<file path="src/rtl/data_cache_pkg.sv">
// Shared geometry, FSM state type and address field helpers for the data cache.
package cache_pkg;
    localparam int ADDR_W      = 8;
    localparam int DATA_W      = 8;
    localparam int NUM_SETS    = 8;
    localparam int BLOCK_BYTES = 4;
    localparam int OFF_W       = $clog2(BLOCK_BYTES);
    localparam int IDX_W       = $clog2(NUM_SETS);
    localparam int TAG_W       = ADDR_W - IDX_W - OFF_W;
    localparam int LINE_W      = 8 * BLOCK_BYTES;
    localparam int MADDR_W     = ADDR_W - OFF_W;

    typedef enum logic [1:0] {IDLE, WRITEBACK, FETCH, UPDATE} state_t;

    function automatic logic [TAG_W-1:0] tag_of(input logic [ADDR_W-1:0] a);
        return a[ADDR_W-1 -: TAG_W];
    endfunction

    function automatic logic [IDX_W-1:0] idx_of(input logic [ADDR_W-1:0] a);
        return a[OFF_W +: IDX_W];
    endfunction

    function automatic logic [OFF_W-1:0] off_of(input logic [ADDR_W-1:0] a);
        return a[OFF_W-1:0];
    endfunction
endpackage

</file>
<file path="src/rtl/dcache_ctrl_fsm.sv">
// Miss-handling controller: sequences victim write-back, block fetch and line update.
//  state     | meaning
//  IDLE      | serving hits; a miss leaves here
//  WRITEBACK | dirty victim being written to memory
//  FETCH     | new block being read from memory
//  UPDATE    | refill lands in the arrays; request retried next cycle
module dcache_ctrl_fsm
    import cache_pkg::*;
(
    input  logic   CLK,
    input  logic   RESET,
    input  logic   req,
    input  logic   hit,
    input  logic   victim_dirty,
    input  logic   mem_busywait,
    output state_t state,
    output logic   busywait,
    output logic   mem_read,
    output logic   mem_write
);
    state_t next_state;

    always_ff @(posedge CLK) begin
        if (RESET) state <= IDLE;
        else       state <= next_state;
    end

    always_comb begin
        next_state = state;
        busywait   = 1'b0;
        mem_read   = 1'b0;
        mem_write  = 1'b0;
        case (state)
            IDLE: begin
                if (req && !hit) begin
                    busywait   = 1'b1;
                    next_state = victim_dirty ? WRITEBACK : FETCH;
                end
            end
            WRITEBACK: begin
                busywait  = 1'b1;
                mem_write = 1'b1;
                if (!mem_busywait) next_state = FETCH;
            end
            FETCH: begin
                busywait = 1'b1;
                mem_read = 1'b1;
                if (!mem_busywait) next_state = UPDATE;
            end
            UPDATE: begin
                busywait   = 1'b1;
                next_state = IDLE;
            end
            default: next_state = IDLE;
        endcase
        // A reset abandons any memory transfer in the very cycle it is seen.
        if (RESET) begin
            busywait  = 1'b0;
            mem_read  = 1'b0;
            mem_write = 1'b0;
        end
    end
endmodule

</file>
<file path="src/rtl/data_cache.sv">
// Direct-mapped write-back, write-allocate data cache between CPU and memory.
// Optional hit/miss counters are built when DATA_CACHE_STATS_EN is defined.
module data_cache
    import cache_pkg::*;
(
    input  logic               CLK,
    input  logic               RESET,
    input  logic               read,
    input  logic               write,
    input  logic [ADDR_W-1:0]  address,
    input  logic [DATA_W-1:0]  writedata,
    output logic [DATA_W-1:0]  readdata,
    output logic               busywait,
    output logic               mem_read,
    output logic               mem_write,
    output logic [MADDR_W-1:0] mem_address,
    output logic [LINE_W-1:0]  mem_writedata,
    input  logic [LINE_W-1:0]  mem_readdata,
`ifdef DATA_CACHE_STATS_EN
    output logic [15:0]        hit_count,
    output logic [15:0]        miss_count,
`endif
    input  logic               mem_busywait
);
    logic [LINE_W-1:0]  line_arr [NUM_SETS];
    logic [TAG_W-1:0]   tag_arr  [NUM_SETS];
    logic [NUM_SETS-1:0] valid;
    logic [NUM_SETS-1:0] dirty;

    logic [IDX_W-1:0] idx;
    logic [OFF_W-1:0] off;
    logic             hit;
    logic             req;
    logic             store_hit;
    state_t           state;

    assign idx       = idx_of(address);
    assign off       = off_of(address);
    assign req       = read | write;
    assign hit       = valid[idx] && (tag_arr[idx] == tag_of(address));
    assign readdata  = line_arr[idx][{off, 3'b000} +: 8];
    assign store_hit = (state == IDLE) && write && hit && !RESET;

    dcache_ctrl_fsm u_ctrl (
        .CLK          (CLK),
        .RESET        (RESET),
        .req          (req),
        .hit          (hit),
        .victim_dirty (valid[idx] & dirty[idx]),
        .mem_busywait (mem_busywait),
        .state        (state),
        .busywait     (busywait),
        .mem_read     (mem_read),
        .mem_write    (mem_write)
    );

    always_comb begin
        mem_address   = '0;
        mem_writedata = '0;
        if (mem_write) begin
            mem_address   = {tag_arr[idx], idx};
            mem_writedata = line_arr[idx];
        end else if (mem_read) begin
            mem_address = {tag_of(address), idx};
        end
    end

    // Data and tags are deliberately left uncleared; valid bits gate their use.
    always_ff @(posedge CLK) begin
        if (state == UPDATE) begin
            line_arr[idx] <= mem_readdata;
            tag_arr[idx]  <= tag_of(address);
        end else if (store_hit) begin
            line_arr[idx][{off, 3'b000} +: 8] <= writedata;
        end
    end

    always_ff @(posedge CLK) begin
        if (RESET) begin
            valid <= '0;
            dirty <= '0;
        end else if (state == UPDATE) begin
            valid[idx] <= 1'b1;
            dirty[idx] <= 1'b0;
        end else if (store_hit) begin
            dirty[idx] <= 1'b1;
        end
    end

`ifdef DATA_CACHE_STATS_EN
    // The retry that follows a refill is the same request, so it is not a second hit.
    logic refilled;
    logic idle_req;
    assign idle_req = (state == IDLE) && req;

    always_ff @(posedge CLK) begin
        if (RESET) begin
            refilled   <= 1'b0;
            hit_count  <= '0;
            miss_count <= '0;
        end else begin
            if (state == UPDATE)    refilled <= 1'b1;
            else if (state == IDLE) refilled <= 1'b0;
            if (idle_req && hit && !refilled && hit_count != 16'hFFFF)
                hit_count <= hit_count + 16'd1;
            if (idle_req && !hit && miss_count != 16'hFFFF)
                miss_count <= miss_count + 16'd1;
        end
    end
`endif
endmodule

</file>
<file path="config.mk">
export PLATFORM = asap7
export DESIGN_NAME = data_cache
export DESIGN_NICKNAME = d
export VERILOG_FILES = /design/src/rtl/data_cache_pkg.sv /design/src/rtl/dcache_ctrl_fsm.sv /design/src/rtl/data_cache.sv
export SDC_FILE = /design/constraint.sdc
export NUM_CORES = 1
export LEC_CHECK = 0
export BUFFER_PORTS_ARGS = -buffer_cell BUFx2_ASAP7_75t_R
export CAP_MARGIN = 40
export CORE_ASPECT_RATIO = 1.4
export CORE_MARGIN = 3
export CORE_UTILIZATION = 30
export CORNER = BC
export CTS_CLUSTER_DIAMETER = 25
export DETAILED_ROUTE_END_ITERATION = 12
export GPL_ROUTABILITY_DRIVEN = 0
export PLACE_DENSITY = 0.48
export SLEW_MARGIN = 10
export SYNTH_ARGS = -nofsm -noshare
export SYNTH_HDL_FRONTEND = slang
export SYNTH_SLANG_ARGS = --single-unit
export TNS_END_PERCENT = 30
</file>
<file path="constraint.sdc">
# times in ps, capacitances in fF
create_clock -name CLK -period 711 [get_ports CLK]
set_input_delay 35.55 -clock CLK [delete_from_list [all_inputs] [get_ports CLK]]
set_output_delay 35.55 -clock CLK [all_outputs]
set_load 5 [all_outputs]
</file>
<file path="asap7_excerpts/config.mk">
# Excerpt of asap7/config.mk
# The design's config.mk overrides what is set with ?=.
export DONT_USE_CELLS          = *x1p*_ASAP7* *xp*_ASAP7*
export DONT_USE_CELLS          += SDF* ICG*
export PLACE_DENSITY ?= 0.60
export MIN_ROUTING_LAYER       ?= M2
export MIN_CLK_ROUTING_LAYER   ?= M4
export MAX_ROUTING_LAYER       ?= M7
</file>
<file path="asap7_excerpts/tech.lef">
# Excerpt of asap7/lef/asap7_tech_1x_201209.lef
LAYER M2
  TYPE ROUTING ;
  DIRECTION HORIZONTAL ;
  WIDTH 0.018 ;
  PITCH 0.045 0.036 ;
END M2
LAYER M3
  TYPE ROUTING ;
  DIRECTION VERTICAL ;
  PITCH 0.036 ;
  WIDTH 0.018 ;
END M3
LAYER M4
  TYPE ROUTING ;
  DIRECTION HORIZONTAL ;
  PITCH 0.048 ;
  WIDTH 0.024 ;
END M4
LAYER M5
  TYPE ROUTING ;
  DIRECTION VERTICAL ;
  PITCH 0.048 ;
  WIDTH 0.024 ;
END M5
LAYER M6
  TYPE ROUTING ;
  DIRECTION HORIZONTAL ;
  PITCH 0.064 ;
  WIDTH 0.032 ;
END M6
LAYER M7
  TYPE ROUTING ;
  DIRECTION VERTICAL ;
  PITCH 0.064 ;
  WIDTH 0.032 ;
  TYPE ROUTING ;
  DIRECTION VERTICAL ;
END M7
# Excerpt of asap7/lef/asap7sc7p5t_28_R_1x_220121a.lef
SITE asap7sc7p5t
  CLASS CORE ;
  SIZE 0.054 BY 0.270 ;
END asap7sc7p5t
</file>
<file path="asap7_excerpts/setRC.tcl">
# Excerpt of asap7/setRC.tcl
# Resistance in kohm and capacitance in fF, per um of wire. Final timing uses extracted values instead.
set_layer_rc -layer M2 -resistance 4.62311E-02 -capacitance 1.84542E-01
set_layer_rc -layer M3 -resistance 3.63251E-02 -capacitance 1.53955E-01
set_layer_rc -layer M4 -resistance 2.03083E-02 -capacitance 1.89434E-01
set_layer_rc -layer M5 -resistance 1.93005E-02 -capacitance 1.71593E-01
set_layer_rc -layer M6 -resistance 1.18619E-02 -capacitance 1.76146E-01
set_layer_rc -layer M7 -resistance 1.25311E-02 -capacitance 1.47030E-01
set_wire_rc -signal -resistance 3.23151E-02 -capacitance 1.73323E-01
set_wire_rc -clock -resistance 5.13971E-02 -capacitance 1.44549E-01
</file>
<file path="asap7_excerpts/cells.lib">
/* Excerpt of the cell library that the flow read, with its values unchanged. It holds, for a
   selection of cell families, the type with the most total area after synthesis. Some cells of the
   worst setup path after layout are included. Delay tables are given for some arcs of that path.
   Where several tables fit an arc's edges, the slowest sets its delay; tables that set no delay on
   this path are left out. All files have the units and conditions of the first. Other cells,
   attributes and tables are omitted. */
/* asap7/lib/NLDM/asap7sc7p5t_AO_RVT_FF_nldm_211120.lib.gz */
library (asap7sc7p5t_AO_RVT_FF_nldm_211120) {
  delay_model : table_lookup;
  capacitive_load_unit (1,ff);
  leakage_power_unit : "1pW";
  time_unit : "1ps";
  voltage_unit : "1V";
  input_threshold_pct_fall : 50;
  input_threshold_pct_rise : 50;
  nom_temperature : 0;
  nom_voltage : 0.77;
  output_threshold_pct_fall : 50;
  output_threshold_pct_rise : 50;
  slew_lower_threshold_pct_fall : 10;
  slew_lower_threshold_pct_rise : 10;
  slew_upper_threshold_pct_fall : 90;
  slew_upper_threshold_pct_rise : 90;
  operating_conditions (PVT_0P77V_0C) {
    process : 1;
    temperature : 0;
    voltage : 0.77;
  }
  lu_table_template (delay_template_7x7_x1) {
    variable_1 : input_net_transition;
    variable_2 : total_output_net_capacitance;
  }
  cell (AO21x1_ASAP7_75t_R) {
    area : 0.08748;
    pin (Y) {
      direction : output;
      function : "(A1 * A2) + (B)";
      timing () {
        related_pin : "A2";
        timing_sense : positive_unate;
        timing_type : combinational;
        cell_rise (delay_template_7x7_x1) {
          index_1 ("5, 10, 20, 40, 80, 160, 320");
          index_2 ("0.72, 1.44, 2.88, 5.76, 11.52, 23.04, 46.08");
          values ( \
            "12.3905, 14.6609, 18.7278, 26.4243, 41.5564, 71.7318, 132", \
            "13.773, 16.0403, 20.1113, 27.8128, 42.9539, 73.1253, 133.401", \
            "15.9433, 18.2661, 22.3658, 30.0145, 45.1426, 75.31, 135.583", \
            "18.6427, 20.9522, 25.113, 32.9493, 48.1292, 78.3025, 138.572", \
            "22.2918, 24.644, 28.7704, 36.5386, 51.8416, 82.3442, 142.557", \
            "26.7957, 29.3292, 33.5759, 41.3537, 56.4963, 86.8103, 147.537", \
            "31.6977, 34.6586, 39.2014, 47.1008, 62.3716, 92.7601, 153.257" \
          );
        }
      }
    }
    pin (A1) {
      direction : input;
      capacitance : 0.620008;
      rise_capacitance : 0.620008;
      fall_capacitance : 0.611597;
    }
    pin (A2) {
      direction : input;
      capacitance : 0.634173;
      rise_capacitance : 0.634173;
      fall_capacitance : 0.634001;
    }
    pin (B) {
      direction : input;
      capacitance : 0.634463;
      rise_capacitance : 0.626818;
      fall_capacitance : 0.634463;
    }
  }
  cell (AO221x1_ASAP7_75t_R) {
    area : 0.1458;
    leakage_power () {
      value : 77.6341;
    }
    pin (Y) {
      direction : output;
      function : "(A1 * A2) + (B1 * B2) + (C)";
    }
    pin (A1) {
      direction : input;
      capacitance : 0.524398;
      rise_capacitance : 0.51688;
      fall_capacitance : 0.524398;
    }
    pin (A2) {
      direction : input;
      capacitance : 0.490212;
      rise_capacitance : 0.487368;
      fall_capacitance : 0.490212;
    }
    pin (B1) {
      direction : input;
      capacitance : 0.570435;
      rise_capacitance : 0.570421;
      fall_capacitance : 0.570435;
    }
    pin (B2) {
      direction : input;
      capacitance : 0.537586;
      rise_capacitance : 0.537586;
      fall_capacitance : 0.532511;
    }
    pin (C) {
      direction : input;
      capacitance : 0.534412;
      rise_capacitance : 0.526688;
      fall_capacitance : 0.534412;
    }
  }
}
/* asap7/lib/NLDM/asap7sc7p5t_INVBUF_RVT_FF_nldm_220122.lib.gz */
library (asap7sc7p5t_INVBUF_RVT_FF_nldm_211120) {
  cell (BUFx2_ASAP7_75t_R) {
    area : 0.0729;
    leakage_power () {
      value : 86.9786;
    }
    pin (Y) {
      direction : output;
      function : "A";
    }
    pin (A) {
      direction : input;
      capacitance : 0.577042;
      rise_capacitance : 0.577042;
      fall_capacitance : 0.576706;
    }
  }
}
/* asap7/lib/NLDM/asap7sc7p5t_OA_RVT_FF_nldm_211120.lib.gz */
library (asap7sc7p5t_OA_RVT_FF_nldm_211120) {
  lu_table_template (delay_template_7x7_x1) {
    variable_1 : input_net_transition;
    variable_2 : total_output_net_capacitance;
  }
  cell (OA211x2_ASAP7_75t_R) {
    area : 0.11664;
    leakage_power () {
      value : 109.87;
    }
    pin (Y) {
      direction : output;
      function : "(A1 * B * C) + (A2 * B * C)";
    }
    pin (A1) {
      direction : input;
      capacitance : 0.541166;
      rise_capacitance : 0.536639;
      fall_capacitance : 0.541166;
    }
    pin (A2) {
      direction : input;
      capacitance : 0.570419;
      rise_capacitance : 0.570067;
      fall_capacitance : 0.570419;
    }
    pin (B) {
      direction : input;
      capacitance : 0.437017;
      rise_capacitance : 0.437017;
      fall_capacitance : 0.430291;
    }
    pin (C) {
      direction : input;
      capacitance : 0.447261;
      rise_capacitance : 0.447261;
      fall_capacitance : 0.439142;
    }
  }
  cell (OA22x2_ASAP7_75t_R) {
    area : 0.1458;
    pin (Y) {
      direction : output;
      function : "(A1 * B1) + (A1 * B2) + (A2 * B1) + (A2 * B2)";
      timing () {
        related_pin : "B1";
        timing_sense : positive_unate;
        timing_type : combinational;
        when : "(A1 * A2 * !B2)";
        cell_fall (delay_template_7x7_x1) {
          index_1 ("5, 10, 20, 40, 80, 160, 320");
          index_2 ("1.44, 2.88, 5.76, 11.52, 23.04, 46.08, 92.16");
          values ( \
            "18.8804, 21.3939, 25.5482, 32.7904, 46.4144, 73.1967, 126.572", \
            "20.0223, 22.5386, 26.6969, 33.966, 47.592, 74.3747, 127.757", \
            "22.3769, 24.8718, 28.9716, 36.2842, 49.9184, 76.6765, 129.967", \
            "26.3555, 28.9164, 33.1146, 40.4183, 54.0448, 80.8338, 134.186", \
            "32.3493, 35.0336, 39.3669, 46.7857, 60.4841, 87.2826, 140.656", \
            "41.324, 44.2282, 48.7826, 56.3428, 70.1636, 97.0043, 150.449", \
            "54.9856, 58.2152, 63.1292, 71.1105, 85.1567, 112.071, 165.449" \
          );
        }
      }
    }
    pin (A1) {
      direction : input;
      capacitance : 0.610814;
      rise_capacitance : 0.603169;
      fall_capacitance : 0.610814;
    }
    pin (A2) {
      direction : input;
      capacitance : 0.649591;
      rise_capacitance : 0.649288;
      fall_capacitance : 0.649591;
    }
    pin (B1) {
      direction : input;
      capacitance : 0.563203;
      rise_capacitance : 0.563203;
      fall_capacitance : 0.562858;
    }
    pin (B2) {
      direction : input;
      capacitance : 0.618206;
      rise_capacitance : 0.618206;
      fall_capacitance : 0.611621;
    }
  }
}
/* asap7/lib/NLDM/asap7sc7p5t_SIMPLE_RVT_FF_nldm_211120.lib.gz */
library (asap7sc7p5t_SIMPLE_RVT_FF_nldm_250407) {
  lu_table_template (delay_template_7x7) {
    variable_1 : input_net_transition;
    variable_2 : total_output_net_capacitance;
  }
  cell (OR3x1_ASAP7_75t_R) {
    area : 0.08748;
    cell_leakage_power : 72.8067;
    leakage_power () {
      value : 72.8067;
    }
    pin (Y) {
      direction : output;
      function : "(A) + (B) + (C)";
    }
    pin (A) {
      direction : input;
      capacitance : 0.653695;
      rise_capacitance : 0.653695;
      fall_capacitance : 0.652467;
    }
    pin (B) {
      direction : input;
      capacitance : 0.613187;
      rise_capacitance : 0.60146;
      fall_capacitance : 0.613187;
    }
    pin (C) {
      direction : input;
      capacitance : 0.646268;
      rise_capacitance : 0.633163;
      fall_capacitance : 0.646268;
    }
  }
  cell (OR3x2_ASAP7_75t_R) {
    area : 0.10206;
    pin (Y) {
      direction : output;
      function : "(A) + (B) + (C)";
      timing () {
        related_pin : "C";
        timing_sense : positive_unate;
        timing_type : combinational;
        cell_fall (delay_template_7x7) {
          index_1 ("5, 10, 20, 40, 80, 160, 320");
          index_2 ("1.44, 2.88, 5.76, 11.52, 23.04, 46.08, 92.16");
          values ( \
            "24.4282, 27.352, 32.0677, 39.999, 54.1627, 81.231, 134.858", \
            "25.3237, 28.2422, 32.9567, 40.8896, 55.0685, 82.1443, 135.765", \
            "27.023, 29.9376, 34.6591, 42.5824, 56.7753, 83.8553, 137.487", \
            "29.9781, 32.9546, 37.7433, 45.7129, 59.8987, 86.976, 140.602", \
            "34.5943, 37.6557, 42.5685, 50.7063, 65.0995, 92.2696, 145.905", \
            "42.199, 45.4343, 50.6399, 58.895, 73.4605, 100.756, 154.493", \
            "55.0278, 58.5305, 64.044, 72.8799, 87.8003, 115.302, 169.005" \
          );
        }
      }
    }
    pin (A) {
      direction : input;
      capacitance : 0.654571;
      rise_capacitance : 0.654571;
      fall_capacitance : 0.653536;
    }
    pin (B) {
      direction : input;
      capacitance : 0.613134;
      rise_capacitance : 0.601292;
      fall_capacitance : 0.613134;
    }
    pin (C) {
      direction : input;
      capacitance : 0.643408;
      rise_capacitance : 0.630368;
      fall_capacitance : 0.643408;
    }
  }
}
/* asap7/lib/NLDM/asap7sc7p5t_SEQ_RVT_FF_nldm_220123.lib */
library (asap7sc7p5t_SEQ_RVT_FF_nldm_220123) {
  cell (DFFHQNx1_ASAP7_75t_R) {
    area : 0.2916;
    leakage_power () {
      value : 150.698;
    }
    pin (QN) {
      direction : output;
      function : "IQN";
    }
    pin (CLK) {
      direction : input;
      capacitance : 0.52201;
      rise_capacitance : 0.517449;
      fall_capacitance : 0.52201;
    }
    pin (D) {
      direction : input;
      capacitance : 0.62135;
      rise_capacitance : 0.62135;
      fall_capacitance : 0.619256;
    }
    ff (IQN,IQNN) {
      clocked_on : "CLK";
      next_state : "!D";
    }
  }
}
</file>
# ---- Cells and area after synthesis, for the excerpt's cell types
# cell_type count area_um2
set synth_cell_usage {}
lappend synth_cell_usage {DFFHQNx1 298 86.897}
lappend synth_cell_usage {OA211x2 260 30.326}
lappend synth_cell_usage {OR3x1 285 24.932}
lappend synth_cell_usage {BUFx2 302 22.016}
lappend synth_cell_usage {AO221x1 133 19.391}
lappend synth_cell_usage {AO21x1 149 13.035}
lappend synth_cell_usage {OA22x2 66 9.623}
lappend synth_cell_usage {{types not in the excerpt (25)} 1076 100.223}
lappend synth_cell_usage {{all cells} 2569 306.442}

# ---- Slew, load and delay along the final worst setup path
# With extracted wires. A load is pins plus wire; the timer also models wire resistance, so a delay can differ from the table's value at that load.
dict set report layout_path_start {
  kind {input to output}
  input_arrival_ps 35.6
}
# cell_type pins edge_in_out input_wire_delay_ps in_slew_ps fanout load_cap_fF cell_delay_ps
set layout_path_arcs {}
lappend layout_path_arcs {BUFx2 A->Y fall->fall 0.1 0.2 20 21.82 32.3}
lappend layout_path_arcs {BUFx3 A->Y fall->fall 7.8 67.4 34 33.73 44.9}
lappend layout_path_arcs {OR3x2 C->Y fall->fall 5.3 69.3 16 16.12 53.5}
lappend layout_path_arcs {BUFx6f A->Y fall->fall 2.7 51.4 81 72.89 25.8}
lappend layout_path_arcs {OA22x2 B1->Y fall->fall 91.3 285.3 1 0.57 50.1}
lappend layout_path_arcs {OA211x2 B->Y fall->fall 0.1 11.4 2 2.54 29.6}
lappend layout_path_arcs {AND3x1 B->Y fall->fall 0.3 16.2 1 1.41 16.0}
lappend layout_path_arcs {AOI21x1 B->Y fall->rise 0.1 12.5 1 0.70 9.6}
lappend layout_path_arcs {AO21x1 A2->Y rise->rise 0.1 19.5 1 2.94 22.0}
lappend layout_path_arcs {BUFx2 A->Y rise->rise 1.0 22.6 1 6.25 23.4}
dict set report layout_path_end {
  arrival_ps 453.9
  t_required_ps 675.4
  path_slack_ps 221.6
}

==> impl_metrics.py <==
metrics = {
    "critical_path": {
        "crit_buf_inv": 4,
        "rr_startpoint": "u_ctrl.state[0]",
        "path_depth": 10,
        "r2r_end": "line_arr[7][7]",
        "critPathSlowestCell": "OR3x2",
        "worstPathCellList": "BUFx2, BUFx3, OR3x2, BUFx6f, OA22x2, OA211x2, AND3x1, AOI21x1, AO21x1, BUFx2",
        "critPathCapture": "readdata[7]",
        "arrival_ps": 454,
        "cp_data_required_time_ps": 675,
        "worstSetupPathType": "primary input to output pin",
        "cp_common_cell": "BUFx2",
        "crit_path_end_kind": "output pin",
        "cp_slowest_stage_delay_ps": 53,
        "worst-path-max-fanout": 81,
        "path_delay_family": "buffers and inverters",
        "r2r_cells": 4,
        "r2r_slack_ps": 297,
        "start_kind": "primary input",
        "crit_start": "address[2]",
    },
    "final_layout": {
        "final_cells": 2793,
        "num_antenna_cells": 0,
        "utilization_pct": 31.2,
        "area_growth_pct": 3.09,
        "final_cell_mix": "DFFHQNx1, INVx1, OR3x1",
        "fin_nets": 2487,
        "layout_commonest_cell": "DFFHQNx1",
        "drive_gt1_share_pct": 30.6,
        "fillers": 4675,
    },
    "logic_synthesis": {
        "ys_seq_elements": 298,
        "yosysSeqAreaShare_pct": 28.4,
        "ys_warn_count": 1,
        "syn_inst": 2569,
        "synth_nets": 2622,
        "synth_ff_type": "DFFHQNx1",
        "synth_cell_type_count": 32,
        "netlist_area_sq_um": 306,
        "avgSynthCellArea_sq_um": 0.119,
        "async_flop_share_pct": 0,
    },
    "routing": {
        "m3_length_um": 5790,
        "wl_m2_um": 3830,
        "vias": 26300,
        "via_per_inst": 9.42,
        "first_iter_violations": 828,
        "route.m4.wl_um": 1400,
        "drc": 0,
        "firstDrtPassIters": 6,
        "drtAntennaViolNets": 0,
        "wl_um": 11300,
        "routedWlPerCell_um": 4.04,
    },
    "sta": {
        "drv_slew": 0,
        "fin_crit_sh_pct": 68.8,
        "rsz0062_at_grt": "no",
        "max_freq_mhz": 2040,
        "finClkSkew_ps": 7.92,
        "slew_headroom_pct": 9.49,
        "setup_viol": 0,
        "hold_violations": 0,
        "fin_crit_ps": 489,
        "tightestPinTransition_ps": 290,
        "tns_ps": 0,
    },
    "cts": {
        "numCtsBuffers": 18,
        "cts_root_buffer": "BUFx8",
        "clkTransAtPathRegs_ps": 14,
        "cts_tree": "done",
        "clk_path_buf_depth": 3,
        "cts_sinks": 298,
        "clkLatencyLatePin_ps": 72,
        "cts_max_level": 1,
    },
    "pwr": {
        "power_density_mw_per_mm2": 5700,
        "p_leak_nw": 198,
        "ir_drop_uv": 2280,
        "power_mw": 1.80,
    },
    "outcome": {
        "status": "finished, final reports clean",
    },
    "grt": {
        "grt_util_m3_pct": 19.3,
        "grtUsagem4_pct": 2.92,
        "grt_overflow_total": 0,
        "track_usage_pct": 8.84,
        "grt_busiest_layer": "M3",
        "gr-usage-m2_pct": 18.8,
        "grt_pass1_wl_um": 15600,
        "grt_max_degree": 137,
        "grt_pass1_vias": 22400,
    },
    "hold_path": {
        "hp-class": "primary input to register",
        "whs_path_depth": 4,
    },
    "floorplanning": {
        "ios": 102,
        "rows": 139,
        "core_area_sq_mm": 0.00101,
        "die_y_um": 43.8,
        "initial_core_util_pct": 30.3,
        "die_area_sq_mm": 0.00145,
        "die_w_um": 33.0,
    },
    "placed_design": {
        "placedCellCount": 2747,
        "dpl.hpwl_um": 7160,
        "placement.io_buffers": 101,
    },
    "flow_run": {
        "drv_cap": 0,
    },
}
-- final cells by class --
type | count | area [sq um] | share of cell area [%]
clock inverter | 8 | 1.04 | 0.328
multi-input combinational | 1656 | 183 | 58.0
tap | 348 | 10.1 | 3.21
sequential | 298 | 86.9 | 27.5
inverter | 293 | 12.9 | 4.07
clock buffer | 23 | 6.11 | 1.93
timing repair buffer | 167 | 15.7 | 4.96
-- layer usage --
layer	vias to the layer above	part of all wire, %
M1	9097	-
M5	0	2.3
M7	-	0
M3	2174	51
M6	0	0
M4	135	12
M2	14900	34
-- cell usage after synthesis, types with 52 or more instances --
cell      count  share of area [%]
NAND2x1      91                2.6
AO21x1      149                4.3
NOR3x1      117                6.1
OR3x1       285                8.1
OA21x2      164                5.5
DFFHQNx1    298                 28
BUFx2       302                7.2
AO221x1     133                6.3
INVx1       292                4.2
NOR2x1       52                1.5
AND3x1      119                3.4
AND4x1       74                2.5
OA22x2       66                3.1
OA211x2     260                9.9
-- logic make-up (layout without fill, tap and decap cells) --
family / Yosys count / count (layout) / synth area share, %
AO/OA/AOI/OAI: 872 / 872 / 33.8
XOR/XNOR: 1 / 1 / 0.0523
buffers and inverters: 615 / 491 / 11.9
flip-flops: 298 / 298 / 28.4
AND/OR/NAND/NOR: 783 / 783 / 25.8
-- power breakdown --
part	switching [mW]	internal [mW]
logic	0.338	0.221
clock network	0.263	0.249
registers	0.0304	0.699
total	0.632	1.17
-- worst register-to-register path, delay by kind of cell (launching register included) --
| kind | cells | stage delay, ps |
|---|---|---|
| and+or+nand+nor | 2 | 52 |
| AOI/OAI and AO/OA | 1 | 148 |
| buffers and inverters | 1 | 139 |
| DFF | 1 | 64 |
-- per-stage QoR --
stage               instance area (sq um)  hold WS [ps]  setup slack, ps
finish                                316          7.38              222
global route                          316          4.17              233
CTS                                   316         0.707              268
detailed placement                    307          36.8              268
global placement                      305          36.5              213
floorplan                             306          35.4              404
-- state kept, by name (all words and copies together) (netlist names) --
signal and cells:
tag_arr 24, valid 8, line_arr 256, u_ctrl.state 2, dirty 8
-- repair_timing --
action                    in CTS  in global routing
setup buffers                  0                  0
gates resized for setup        0                  0
hold buffers                  14                  0
hold endpoints to repair      32                  0
-- worst min-delay path by stage --
| stage | slack, ps | start | endpoint |
|---|---|---|---|
| 5_1_grt | 4 | write | u_ctrl.state[1] |
| 4_1_cts | 0.7 | write | u_ctrl.state[1] |
| 3_3_place_gp | 36 | valid[0] | valid[0] |
| 2_1_floorplan | 35 | valid[0] | valid[0] |
| 3_5_place_dp | 37 | valid[0] | valid[0] |
| 6_report | 7 | write | u_ctrl.state[1] |
No activity file was read; power rests on OpenSTA's default activity.
